**src/rtl/mc_controller.sv**
```systemverilog
// Multi-cycle control unit for the MIPS-subset CPU: FETCH/DECODE/EXEC/MEM/WB sequencing,
// retired-instruction counter, illegal-opcode trap. Define MC_CTRL_MEMWAIT_EN for the mem_ready wait/timeout.
module mc_controller #(
    parameter int CNT_W       = 32,
    parameter int TIMEOUT_CYC = 16
) (
    input  logic             clk,
    input  logic             rst_n,
    input  logic [5:0]       op,
    input  logic [5:0]       func,
    input  logic             zero,
    input  logic             mem_ready,
    output logic             pc_we,
    output logic             ir_we,
    output logic             mem_re,
    output logic             mem_we,
    output logic             reg_we,
    output logic [1:0]       pc_src,
    output logic             alu_src,
    output logic [1:0]       alu_op,
    output logic [1:0]       ext_op,
    output logic [1:0]       reg_dst,
    output logic [1:0]       reg_src,
    output logic [2:0]       state,
    output logic             err,
    output logic [CNT_W-1:0] instr_cnt
);

    localparam logic [2:0] S_FETCH  = 3'd0;
    localparam logic [2:0] S_DECODE = 3'd1;
    localparam logic [2:0] S_EXEC   = 3'd2;
    localparam logic [2:0] S_MEM    = 3'd3;
    localparam logic [2:0] S_WB     = 3'd4;
    localparam logic [2:0] S_ERR    = 3'd5;

    localparam logic [3:0] C_ADDU = 4'd0;
    localparam logic [3:0] C_SUBU = 4'd1;
    localparam logic [3:0] C_JR   = 4'd2;
    localparam logic [3:0] C_ORI  = 4'd3;
    localparam logic [3:0] C_LUI  = 4'd4;
    localparam logic [3:0] C_LW   = 4'd5;
    localparam logic [3:0] C_SW   = 4'd6;
    localparam logic [3:0] C_BEQ  = 4'd7;
    localparam logic [3:0] C_J    = 4'd8;
    localparam logic [3:0] C_JAL  = 4'd9;
    localparam logic [3:0] C_ILL  = 4'd10;

    logic [2:0]       state_q, state_d;
    logic [3:0]       cls_q, cls_d, dec_cls;
    logic [CNT_W-1:0] cnt_q, cnt_d;
    logic             pc_we_c, ir_we_c, mem_re_c, mem_we_c, reg_we_c;
    logic             mem_done;

    always_comb begin
        dec_cls = C_ILL;
        case (op)
            6'h00: begin
                case (func)
                    6'h21:   dec_cls = C_ADDU;
                    6'h23:   dec_cls = C_SUBU;
                    6'h08:   dec_cls = C_JR;
                    default: dec_cls = C_ILL;
                endcase
            end
            6'h0D:   dec_cls = C_ORI;
            6'h0F:   dec_cls = C_LUI;
            6'h23:   dec_cls = C_LW;
            6'h2B:   dec_cls = C_SW;
            6'h04:   dec_cls = C_BEQ;
            6'h02:   dec_cls = C_J;
            6'h03:   dec_cls = C_JAL;
            default: dec_cls = C_ILL;
        endcase
    end

`ifdef MC_CTRL_MEMWAIT_EN
    logic [7:0] wait_q, wait_d;
    logic       mem_timeout;

    assign mem_done    = mem_ready;
    assign mem_timeout = !mem_ready && (wait_q == 8'(TIMEOUT_CYC - 1));

    always_comb begin
        wait_d = 8'd0;
        if (state_q == S_MEM && !mem_ready && !mem_timeout)
            wait_d = wait_q + 8'd1;
    end

    always_ff @(posedge clk or negedge rst_n) begin
        if (!rst_n) wait_q <= 8'd0;
        else        wait_q <= wait_d;
    end
`else
    logic mem_timeout;
    logic unused_mem_ready;

    assign mem_done         = 1'b1;
    assign mem_timeout      = 1'b0;
    assign unused_mem_ready = mem_ready;
`endif

    always_comb begin
        state_d  = state_q;
        cls_d    = cls_q;
        pc_we_c  = 1'b0;
        ir_we_c  = 1'b0;
        mem_re_c = 1'b0;
        mem_we_c = 1'b0;
        reg_we_c = 1'b0;
        pc_src   = 2'b00;
        alu_src  = 1'b0;
        alu_op   = 2'b00;
        ext_op   = 2'b00;
        reg_dst  = 2'b00;
        reg_src  = 2'b00;
        err      = 1'b0;

        // Address/ALU controls are driven in EXEC and held through MEM.
        if (state_q == S_EXEC || state_q == S_MEM) begin
            case (cls_q)
                C_SUBU:      alu_op = 2'b01;
                C_ORI:       begin alu_op = 2'b10; alu_src = 1'b1; end
                C_LUI:       begin alu_src = 1'b1; ext_op = 2'b01; end
                C_LW, C_SW:  begin alu_src = 1'b1; ext_op = 2'b10; end
                C_BEQ:       begin alu_op = 2'b01; ext_op = 2'b10; end
                default:     ;
            endcase
        end

        case (state_q)
            S_FETCH: begin
                ir_we_c = 1'b1;
                pc_we_c = 1'b1;
                state_d = S_DECODE;
            end
            S_DECODE: begin
                cls_d = dec_cls;
                case (dec_cls)
                    C_ILL: state_d = S_ERR;
                    C_J: begin
                        pc_we_c = 1'b1;
                        pc_src  = 2'b10;
                        state_d = S_FETCH;
                    end
                    C_JAL: begin
                        pc_we_c  = 1'b1;
                        pc_src   = 2'b10;
                        reg_we_c = 1'b1;
                        reg_dst  = 2'b10;
                        reg_src  = 2'b10;
                        state_d  = S_FETCH;
                    end
                    C_JR: begin
                        pc_we_c = 1'b1;
                        pc_src  = 2'b11;
                        state_d = S_FETCH;
                    end
                    default: state_d = S_EXEC;
                endcase
            end
            S_EXEC: begin
                case (cls_q)
                    C_BEQ: begin
                        pc_we_c = zero;
                        pc_src  = 2'b01;
                        state_d = S_FETCH;
                    end
                    C_LW, C_SW: state_d = S_MEM;
                    default:    state_d = S_WB;
                endcase
            end
            S_MEM: begin
                mem_re_c = (cls_q == C_LW);
                mem_we_c = (cls_q == C_SW);
                if (mem_done)         state_d = (cls_q == C_LW) ? S_WB : S_FETCH;
                else if (mem_timeout) state_d = S_ERR;
            end
            S_WB: begin
                reg_we_c = 1'b1;
                reg_dst  = (cls_q == C_ADDU || cls_q == C_SUBU) ? 2'b01 : 2'b00;
                reg_src  = (cls_q == C_LW) ? 2'b01 : 2'b00;
                state_d  = S_FETCH;
            end
            default: begin
                err     = 1'b1;
                state_d = S_ERR;
            end
        endcase
    end

    // FETCH never loops to itself and ERR never leaves, so any entry into FETCH retires one.
    assign cnt_d = cnt_q + {{(CNT_W-1){1'b0}}, (state_d == S_FETCH)};

    always_ff @(posedge clk or negedge rst_n) begin
        if (!rst_n) begin
            state_q <= S_FETCH;
            cls_q   <= C_ILL;
            cnt_q   <= '0;
        end else begin
            state_q <= state_d;
            cls_q   <= cls_d;
            cnt_q   <= cnt_d;
        end
    end

    assign pc_we     = pc_we_c  & rst_n;
    assign ir_we     = ir_we_c  & rst_n;
    assign mem_re    = mem_re_c & rst_n;
    assign mem_we    = mem_we_c & rst_n;
    assign reg_we    = reg_we_c & rst_n;
    assign state     = state_q;
    assign instr_cnt = cnt_q;

endmodule
```
**config.mk**
```make
export PLATFORM = asap7
export DESIGN_NAME = mc_controller
export DESIGN_NICKNAME = d
export VERILOG_FILES = /design/src/rtl/mc_controller.sv
export SDC_FILE = /design/constraint.sdc
export NUM_CORES = 1
export LEC_CHECK = 0
export ABC_AREA = 1
export BUFFER_PORTS_ARGS = -buffer_cell BUFx2_ASAP7_75t_R
export CELL_PAD_IN_SITES_DETAIL_PLACEMENT = 1
export CELL_PAD_IN_SITES_GLOBAL_PLACEMENT = 1
export CORE_MARGIN = 1
export CORE_UTILIZATION = 48
export CORNER = BC
export DETAILED_ROUTE_END_ITERATION = 12
export PLACE_DENSITY = 0.86
export SETUP_SLACK_MARGIN = 30.0
export SYNTH_ARGS = -nofsm -noshare
export SYNTH_HDL_FRONTEND = slang
export SYNTH_SLANG_ARGS = --single-unit
```
**constraint.sdc**
```tcl
# times in ps, capacitances in fF
create_clock -name clk -period 710 [get_ports clk]
set_clock_uncertainty 15 [all_clocks]
set_input_delay 71 -clock clk [delete_from_list [all_inputs] [get_ports clk]]
set_output_delay 71 -clock clk [all_outputs]
set_load 10 [all_outputs]
```
; Word-level counts from Yosys, hierarchy flattened
; Index checks and enable logic that the tools add are counted.
[classes]
n_addsub = 1
eq_ne = 24
muxes = 29
bitwise_logic = 5
reduce_logical = 13
[op_table]
columns = operator, n
row1 = adder 32 x 1 -> 32 bit, 1
row2 = one-hot mux 4 bit (8 select lines), 1
row3 = equality test 6 bit (second input constant), 4
row4 = one-hot mux 2 bit (2 select lines), 6
row5 = equality test 6 x 4 -> 1 bit (second input constant), 3
row6 = equality test 4 x 3 -> 1 bit (second input constant), 4
row7 = one-hot mux 3 bit (5 select lines), 1
row8 = equality test 4 bit (second input constant), 3
row9 = equality test 6 x 2 -> 1 bit (second input constant), 2
row10 = 2-to-1 mux 1 bit, 12
row11 = one-hot mux 3 bit (2 select lines), 2
row12 = one-hot mux 4 bit (3 select lines), 1
row13 = equality test 4 x 2 -> 1 bit (second input constant), 2
row14 = equality test 3 x 2 -> 1 bit (second input constant), 2
row15 = equality test 6 x 3 -> 1 bit (second input constant), 1
row16 = logical NOT 3 bit, 2
row17 = logical NOT 6 bit, 1
row18 = 2-to-1 mux 2 bit, 3
row19 = OR reduction 2 bit, 3
row20 = OR reduction 3 bit, 2
row21 = AND 1 bit, 5
row22 = OR reduction 5 bit, 1
row23 = equality test 4 x 1 -> 1 bit (second input constant), 1
row24 = logical NOT 4 bit, 1
row25 = other kinds (7), 8
[totals]
reg_bits = 39
inputBits = 16
output_inout_bits = 52
wordCells = 75

; Logic depth before layout (Yosys ltp)
; Gate-level depths: netlist (run 1).
[depth]
ltp_word = 9
mapped_depth = 17
ltp_nobuf = 17

; Least setup slack after synthesis (run 1)
; OpenSTA, ideal clock, no wires.
[synth_path]
path_type = input -> output
startpoint = input op[4]
endpoint = output pc_we
arrival_ps = 254.9
required_ps = 624.0
setup_slack_ps = 369.1
path_stages = 9
path_buffers = 0
path_cell_list = NOR2x2 -> NAND2x1 -> NOR2x1 -> NOR3x1 -> NAND2x1 -> AOI21x1 -> AOI21x1 -> NOR2x1 -> OA21x2
[synth_via]
elab_chain_len = 7
word_cells_on_any_way = 16
cone_classes = 10 x eq/ne / 3 x mux / 1 x bitwise / 2 x reduce/logical
[synth_lines]
columns = element, line
row1 = "start, declared", 9  ; input logic [5:0] op,
row2 = equality test 6 x 2 -> 1 bit (tied with other cells), 56  ; case (op)
row3 = one-hot mux 4 bit (8 select lines) *, 56
row4 = equality test 4 x 2 -> 1 bit or equality test 4 bit (tied branches), 138  ; case (dec_cls)
row5 = OR reduction 3 bit (no source line) *, -
row6 = 2-to-1 mux 1 bit *, 138
row7 = one-hot mux 1 bit (3 select lines) *, 130  ; case (state_q)
row8 = AND 1 bit *, 206  ; assign pc_we = pc_we_c & rst_n;
row9 = "end, declared", 13  ; output logic pc_we,
; Mark *: on every way between the ends. The rest lies on a longest branch, timed or not.

; Final worst setup path (run 1)
[layout_path]
startpoint = input op[3]
endpoint = output pc_we
; The elaborated chain is that of the path after synthesis.

==> run_results.csv, run 1 <==
group,metric,value,unit
detailed_routing,drt-vias-per-instance,6.28,
min_path,hold_path_class,"reg -> reg",
timing,rsz0062_at_grt,"false",
clock_tree,numCtsBuffers,5,
timing,setup_tns,0,ps
synth,syn_area_per_cell,0.133,um2
die,core,86.3,um2
synth,synth_area,42.9,um2
detailed_routing,drc_errors,0,
pwr,intPower,171,uW
detailed_routing,vias,3135,
clock_tree,max-clock-path-buffers,2,
setup_path,worst_setup_path_start_kind,"primary input",
synth,synth_most_common_cell,"INVx1",
pwr,seqPwrFrac,31.0,%
synth,ys_warn_count,1,
pwr,irDropWorstVdd,2.86,mV
synth,synth.area.top_cells,"DFFASRHQNx1 (34%), XOR2x2 (9.4%), NOR2x1 (7.3%)",
timing,final_hold_viol_count,0,
grt,grt_pass1_vias,3074,
setup_path,r2r-end,"instr_cnt[12]",
synth,synth_top_area_cell,"DFFASRHQNx1",
detailed_routing,wl_per_cell,1.80,um
detailed_routing,drtPass1Iterations,3,
clock_tree,clk_pin_slew,27,ps
setup_path,cp_max_fo,5,
timing,finalCriticalPeriod,352,ps
synth,yosys_register_bits,39,
clock_tree,cts_resized,0,
setup_path,r2r_start,"state[0]",
detailed_routing,drt_iter0_drc,72,
finish,synthToLayoutAreaGrowth,21.0,%
placement,gp_congestion,0.604,
placement,dp_hpwl,756,um
setup_path,crit_type,"in -> out",
clock_tree,clock-sinks,39,
detailed_routing,postRouteAntennaNets,0,
die,die_w,11.5,um
synth,synth_cell_type_count,27,
setup_path,critPathLaunch,"op[3]",
clock_tree,h-tree-depth,2,
synth,ys.flop_type,"DFFASRHQNx1",
grt,grt_pass1_wl,1.49,mm
pwr,power_density,6560,nW/um2
setup_path,required,624,ps
pwr,leakage,29.5,nW
finish,drive_above_1_share,30.2,%
synth,synth-async-reset-ratio,100,%
clock_tree,cts-root-buf,"BUFx2",
detailed_routing,wl_m2,344,um
timing,drv_slew,0,
setup_path,end_kind,"output pin",
die,die_y,11.5,um
die,die_area,131,um2
timing,fmax,2840,MHz
die,rows,34,
detailed_routing,drt_wl_total,899,um
min_path,hold_path_depth,1,
status,outcome,"finished clean",
synth,synth_commonest_cells,"INVx1 (61), DFFASRHQNx1 (39), NOR2x1 (36)",
pwr,pwr-share-comb,53.7,%
timing,worst_pin_slew,162,ps
clock_tree,cts_hold_buffers,0,
detailed_routing,m4RoutedLength,75,um
detailed_routing,dr_wl_m3,447,um
placement,io_buffer_count,66,
timing,setup_viol,0,
timing,whs,27.2,ps
die,start_util,49.7,%
setup_path,rrSetupSlack,390,ps
finish,num_antenna_cells,0,
setup_path,cp-endpoint,"pc_we",
pwr,clkPwrFrac,15.3,%
grt,grt_max_degree,45,
clock_tree,clk_latency,39,ps
timing,slew_headroom,49.3,%
finish,nFillCells,700,
synth,synth_top_cell_area_share,34.5,%
die,ios,68,
synth,synthCells,323,
finish,final_nets,447,
pwr,power.switching,169,uW
pwr,p_sw_share,49.7,%
grt,grt_overflow,0,
setup_path,r2r_cells,9,
clock_tree,postCtsSetupRepairBufs,0,
grt,grtUsageTotal,8.52,%
timing,fin_crit_sh,49.6,%
synth,synth-seq-area-share,34.5,%
clock_tree,cts_tree,"built",
setup_path,cp.arrival,266,ps
min_path,min_from,"instr_cnt[28]",
run,maxCapViolations,0,
[layout make-up]
cell class | count | area, um2 | area share, %
Multi-Input combinational cell | 215 | 24.9 | 48.0
Sequential cell | 39 | 14.8 | 28.5
Tie cell | 39 | 1.71 | 3.29
Timing Repair Buffer | 66 | 4.81 | 9.27
Tap cell | 68 | 1.98 | 3.82
Clock buffer | 7 | 0.773 | 1.49
Inverter | 65 | 2.93 | 5.65
[worst min path at each step]
| stage | end | slack, ps |
|---|---|---|
| after floorplan | instr_cnt[22] | 25 |
| after global placement | instr_cnt[16] | 26 |
| after detailed placement | instr_cnt[28] | 27 |
| after CTS | instr_cnt[28] | 28 |
| after global routing | instr_cnt[28] | 29 |
| final | instr_cnt[28] | 27 |
[kinds of logic after synthesis]
family | count (synthesis) | synth area share (%)
XOR/XNOR | 31 | 11.8
other | 1 | 0.102
AO/OA/AOI/OAI | 24 | 5.92
flip-flops | 39 | 34.5
AND/OR/NAND/NOR | 160 | 40.4
buffers and inverters | 68 | 7.34
[through the flow]
stage	std cells	power, mW	instance area (um2)	utilization [%]	worst slack, ps
2_1_floorplan	361	0.261	44.5	-	369
3_3_place_gp	492	0.289	51.1	59.3	341
3_5_place_dp	492	0.291	51.1	59.3	339
4_1_cts	499	0.341	51.9	60.2	356
5_1_grt	499	0.351	51.9	60.2	348
6_report	499	0.340	51.9	60.2	358
[worst max-delay path, cell delays in order]
cell and delay [ps]:
BUFx2 20, NOR2x2 18, INVx3 11, NOR2x1 18
NOR3x1 23, NAND2x1 16, AOI21x1 14, AOI21x1 16
NOR2x1 12, OA21x2 18, BUFx2 25
[layout by cell type, fill, tap and decap left out]
cell type     n
BUFx2        71
AOI21x1       4
AND3x1       27
OAI21x1       4
AND2x2       12
NOR2x2        6
NOR2x1       36
INVx3         2
AO21x1       10
OA21x2        4
AND4x1       12
OR4x1         1
NOR3x2        2
BUFx12        1
NAND2x2       3
INVx2         2
NAND3x2       1
AND5x1        8
XOR2x2       25
NAND3x1      16
NOR3x1        8
INVx1        61
DFFASRHQNx1  39
AO32x1        1
NAND2x1      28
XOR2x1        6
AOI221x1      1
TIEHIx1      39
BUFx8         1
[power by group through the flow]
| stage | logic [mW] | registers [mW] | clock network [mW] |
|---|---|---|---|
| after floorplan | 0.156 | 0.105 | 0 |
| after global placement | 0.181 | 0.107 | 0 |
| after CTS | 0.184 | 0.105 | 0.0523 |
| after detailed placement | 0.183 | 0.108 | 0 |
| after global routing | 0.189 | 0.107 | 0.0549 |
| final | 0.183 | 0.106 | 0.0520 |
[layer usage]
metal  global-route usage (%)  share of wire (%)
M3                       17.4                 50
M6                          0                  0
M5                       2.30                3.4
M7                          0                  0
M2                       19.9                 38
M4                       1.92                8.3
[registers in the layout (all words and copies together), names as in the netlist]
signal	flops
cls_q	4
instr_cnt	32
state	3
(Power assumes the default switching activity.)
==> inputs of run 2 (changes only) <==
CORE_UTILIZATION = 44   (was 48)
PLACE_DENSITY = 0.8   (was 0.86)
clock period = 330 ps   (was 710 ps; I/O delays follow)
==> run_results.csv, run 2 (synthesis results as in run 1) <==
group,metric,value,unit
detailed_routing,vias,3210,
die,ios,68,
die,rows,36,
placement,dpl-instance-area,51.8,um2
min_path,hold_path_class,"in -> async",
setup_path,r2r_cells,11,
finish,layout_common_cells,"BUFx2 (73), INVx1 (58), DFFASRHQNx1 (39), TIEHIx1 (39), NOR2x1 (36)",
timing,setup_tns,0,ps
placement,preCtsSetupSlack,3.93,ps
placement,dp_hpwl,770,um
timing,fmax,3410,MHz
grt,grt_max_degree,36,
detailed_routing,drtPass1Iterations,4,
clock_tree,max-clock-path-buffers,2,
timing,rsz0062_at_grt,"true",
pwr,power.total,760,uW
finish,final_cells,521,
die,die_w,11.9,um
finish,largest_reg_flops,32,
die,die_y,11.9,um
clock_tree,cts_tree,"built",
detailed_routing,drc_errors,0,
setup_path,cp.arrival,305,ps
placement,io_buffer_count,66,
grt,grt_overflow,0,
setup_path,rrSetupSlack,37,ps
run,maxCapViolations,0,
pwr,leakage,31.3,nW
finish,final_util,56.2,%
timing,final_hold_viol_count,0,
status,outcome,"finished clean",
timing,finalCriticalPeriod,293,ps
timing,fin_ws,36.7,ps
detailed_routing,postRouteAntennaNets,0,
pwr,irDropWorstVdd,3.00,mV
finish,final_nets,465,
clock_tree,h-tree-depth,2,
setup_path,worst_setup_path_start_kind,"flop",
timing,setup_viol,0,
die,core,95.5,um2
timing,whs,2.37,ps
grt,grt_pass1_vias,3186,
detailed_routing,wl_per_cell,1.83,um
timing,drv_slew,0,
placement,place_inst,502,
pwr,power_density,14200,nW/um2
placement,gp_congestion,0.541,
finish,design_area,53.6,um2
clock_tree,clock-sinks,39,
detailed_routing,dr_wl_m3,451,um
setup_path,r2r_start,"cls_q[3]",
detailed_routing,drt-vias-per-instance,6.16,
clock_tree,cts-root-buf,"BUFx2",
timing,worst_pin_slew,80.9,ps
setup_path,end_kind,"flop",
timing,slew_headroom,74.7,%
grt,grt_pass1_wl,1.52,mm
grt,grtUsageTotal,8.46,%
setup_path,critPathLaunch,"cls_q[3]",
clock_tree,clk_pin_slew,27,ps
detailed_routing,drt_iter0_drc,59,
setup_path,cp_max_fo,7,
detailed_routing,wl_m2,382,um
finish,num_antenna_cells,0,
clock_tree,numCtsBuffers,5,
finish,drive_above_1_share,34.5,%
die,start_util,44.9,%
die,die_area,141,um2
finish,layout_commonest_cell,"BUFx2",
setup_path,required,342,ps
detailed_routing,m4RoutedLength,76,um
clock_tree,clk_latency,41,ps
timing,fin_crit_sh,88.9,%
finish,synthToLayoutAreaGrowth,25.1,%
setup_path,crit_type,"reg -> reg",
detailed_routing,drt_wl_total,952,um
==> run 2: power breakdown <==
part	leakage [nW]	switching, mW	total, mW	internal [mW]
Combinational	26.4	0.285	0.448	0.163
Clock	0.332	0.0618	0.0861	0.0243
Sequential	4.60	0.0364	0.225	0.189
==> run 2: final cells by class <==
| type | instances | area, um2 |
|---|---|---|
| tap | 72 | 2.10 |
| fill | 734 | 41.9 |
| sequential | 39 | 14.8 |
| clock inverter | 2 | 0.160 |
| tie | 39 | 1.71 |
| clock buffer | 5 | 0.365 |
| multi-input combinational | 215 | 25.1 |
| inverter | 65 | 3.00 |
| timing repair buffer | 84 | 6.42 |
==> run 2: worst max-delay path, cell delays in order (launching register included) <==
cell         delay, ps
DFFASRHQNx1         50
INVx1               12
NOR2x1              17
AND2x2              22
AND3x4              21
NOR3x1              10
OAI21x1             12
NOR2x2              16
NAND3x2             26
NOR3x2              28
NAND2x1             19
XOR2x2              27
==> run 2: final timing paths <==
check,to
max in group asynchronous,instr_cnt[13]
max reg2reg,instr_cnt[12]
max,instr_cnt[12]
min,cls_q[2]
min reg2reg,instr_cnt[16]
min in group clk,cls_q[0]
==> run 2: repair_timing <==
item                                    4_1_cts  5_1_grt
setup buffers                                 2        8
endpoints found under the hold margin         4        0
gates resized for setup                       1        4
hold buffers                                  2        0
endpoints found under the setup margin        2       13
pin swaps                                     1        8
==> run 2: layer usage <==
layer	vias to the layer above	part of all wire, %	GRT usage (%)
M1	1232	-	-
M6	0	0	0
M2	1770	40	19.7
M3	167	47	16.6
M7	-	0	0
M4	41	8.0	2.41
M5	0	4.4	2.68
==> inputs of run 3 (changes only) <==
--- a/constraint.sdc
+++ b/constraint.sdc
@@ -4,3 +4,3 @@
 set_input_delay 33 -clock clk [delete_from_list [all_inputs] [get_ports clk]]
 set_output_delay 33 -clock clk [all_outputs]
-set_load 10 [all_outputs]
+set_load 1 [all_outputs]
==> run_results.csv, run 3 (synthesis results as in run 1) <==
group,metric,value,unit
detailed_routing,drtPass1Iterations,2,
finish,nFillCells,719,
setup_path,crit_type,"reg -> reg",
die,core,95.5,um2
die,ios,68,
pwr,irDropWorstVdd,4.06,mV
detailed_routing,drt-vias-per-instance,6.24,
finish,largest_reg_flops,32,
setup_path,end_kind,"flop",
die,die_area,141,um2
detailed_routing,drt_iter0_drc,53,
grt,grt_pass1_wl,1.50,mm
timing,drv_slew,0,
clock_tree,clk_latency,41,ps
setup_path,rrSetupSlack,37,ps
timing,fmax,3410,MHz
clock_tree,h-tree-depth,2,
setup_path,cp.arrival,306,ps
grt,grt_max_degree,37,
finish,layout_common_cells,"BUFx2 (74), INVx1 (60), DFFASRHQNx1 (39), TIEHIx1 (39), NOR2x1 (36)",
timing,setup_viol,0,
clock_tree,max-clock-path-buffers,2,
detailed_routing,vias,3256,
pwr,power_density,12500,nW/um2
finish,final_cells,522,
setup_path,required,343,ps
min_path,hold_path_class,"in -> async",
grt,grtUsageTotal,8.31,%
die,die_w,11.9,um
timing,slew_headroom,70.0,%
finish,synthToLayoutAreaGrowth,25.1,%
placement,place_inst,502,
run,maxCapViolations,0,
grt,grt_overflow,0,
detailed_routing,drc_errors,0,
detailed_routing,postRouteAntennaNets,0,
finish,design_area,53.7,um2
pwr,power.total,669,uW
detailed_routing,dr_wl_m3,459,um
finish,final_util,56.2,%
timing,fin_crit_sh,88.9,%
die,die_y,11.9,um
finish,drive_above_1_share,33.8,%
finish,num_antenna_cells,0,
grt,grt_pass1_vias,3244,
clock_tree,numCtsBuffers,5,
timing,worst_pin_slew,96.1,ps
setup_path,cp_max_fo,6,
placement,dp_hpwl,774,um
detailed_routing,wl_m2,367,um
timing,finalCriticalPeriod,293,ps
finish,final_nets,465,
timing,setup_tns,0,ps
clock_tree,clock-sinks,39,
timing,rsz0062_at_grt,"true",
clock_tree,cts_tree,"built",
die,start_util,44.9,%
status,outcome,"finished clean",
pwr,leakage,31.3,nW
placement,dpl-instance-area,51.8,um2
detailed_routing,m4RoutedLength,75,um
detailed_routing,drt_wl_total,937,um
clock_tree,clk_pin_slew,29,ps
setup_path,worst_setup_path_start_kind,"flop",
detailed_routing,wl_per_cell,1.80,um
placement,gp_congestion,0.548,
timing,final_hold_viol_count,0,
finish,layout_commonest_cell,"BUFx2",
placement,io_buffer_count,66,
clock_tree,cts-root-buf,"BUFx2",
die,rows,36,
[run 3: per-stage QoR]
| stage | setup slack (ps) | hold slack, ps |
|---|---|---|
| floorplan | 39.7 | -7.79 |
| global placement | 7.65 | 23.6 |
| detailed placement | 4.49 | 23.6 |
| CTS | 33.2 | 11.4 |
| global route | 28.9 | 11.6 |
| finish | 36.7 | 11.0 |
[run 3: power by group]
part           leakage (nW)  total (mW)  switching, mW  internal [mW]
clock network         0.516       0.104         0.0652         0.0390
logic                  26.2       0.340          0.184          0.156
registers              4.60       0.225         0.0365          0.189
total                  31.3       0.669          0.285          0.384
[run 3: area by class of cell]
type                       count  area [um2]  area share, %
multi-input combinational    215        24.9           46.5
sequential                    39        14.8           27.6
timing repair buffer          84        6.46           12.0
inverter                      65        2.95           5.49
tap                           72        2.10           3.91
tie                           39        1.71           3.18
clock buffer                   6       0.539           1.01
clock inverter                 2       0.190          0.353
[run 3: worst paths after layout]
check | from | to | cells past startpoint
worst max-delay path | cls_q[0] | instr_cnt[26] | 13
max in group asynchronous | rst_n | instr_cnt[12] | 4
worst min-delay path | rst_n | cls_q[2] | 4
worst min register to register | instr_cnt[16] | instr_cnt[16] | 1
worst max register to register | cls_q[0] | instr_cnt[26] | 13
min in group clk | func[1] | cls_q[0] | 6
[run 3: what timing repair did]
item                       4_1_cts  5_1_grt
hold buffers                     3        0
setup buffers                    5        4
pin swaps                        2        2
gates resized for setup          2        2
hold endpoints to repair         3        0
setup endpoints to repair       20        5
[run 3: metal layers]
| layer | part of all wire, % | vias up | track usage (%) |
|---|---|---|---|
| M1 | - | 1231 | - |
| M2 | 39 | 1810 | 18.9 |
| M3 | 49 | 173 | 17.5 |
| M4 | 8.0 | 42 | 2.33 |
| M5 | 3.6 | 0 | 1.72 |
| M6 | 0 | 0 | 0 |
| M7 | 0 | - | 0 |
[run 3: worst max-delay path: stages, from the launching register on]
cell and delay [ps]:
DFFASRHQNx1 62, NAND2x1 20, AND2x2 19, AND3x2 23, NOR3x1 11, OAI21x1 12, NOR2x2 14, NAND3x2 22
BUFx6f 17, INVx3 6, NAND2x2 12, NOR2x2 14, NAND2x1 13, XOR2x1 16
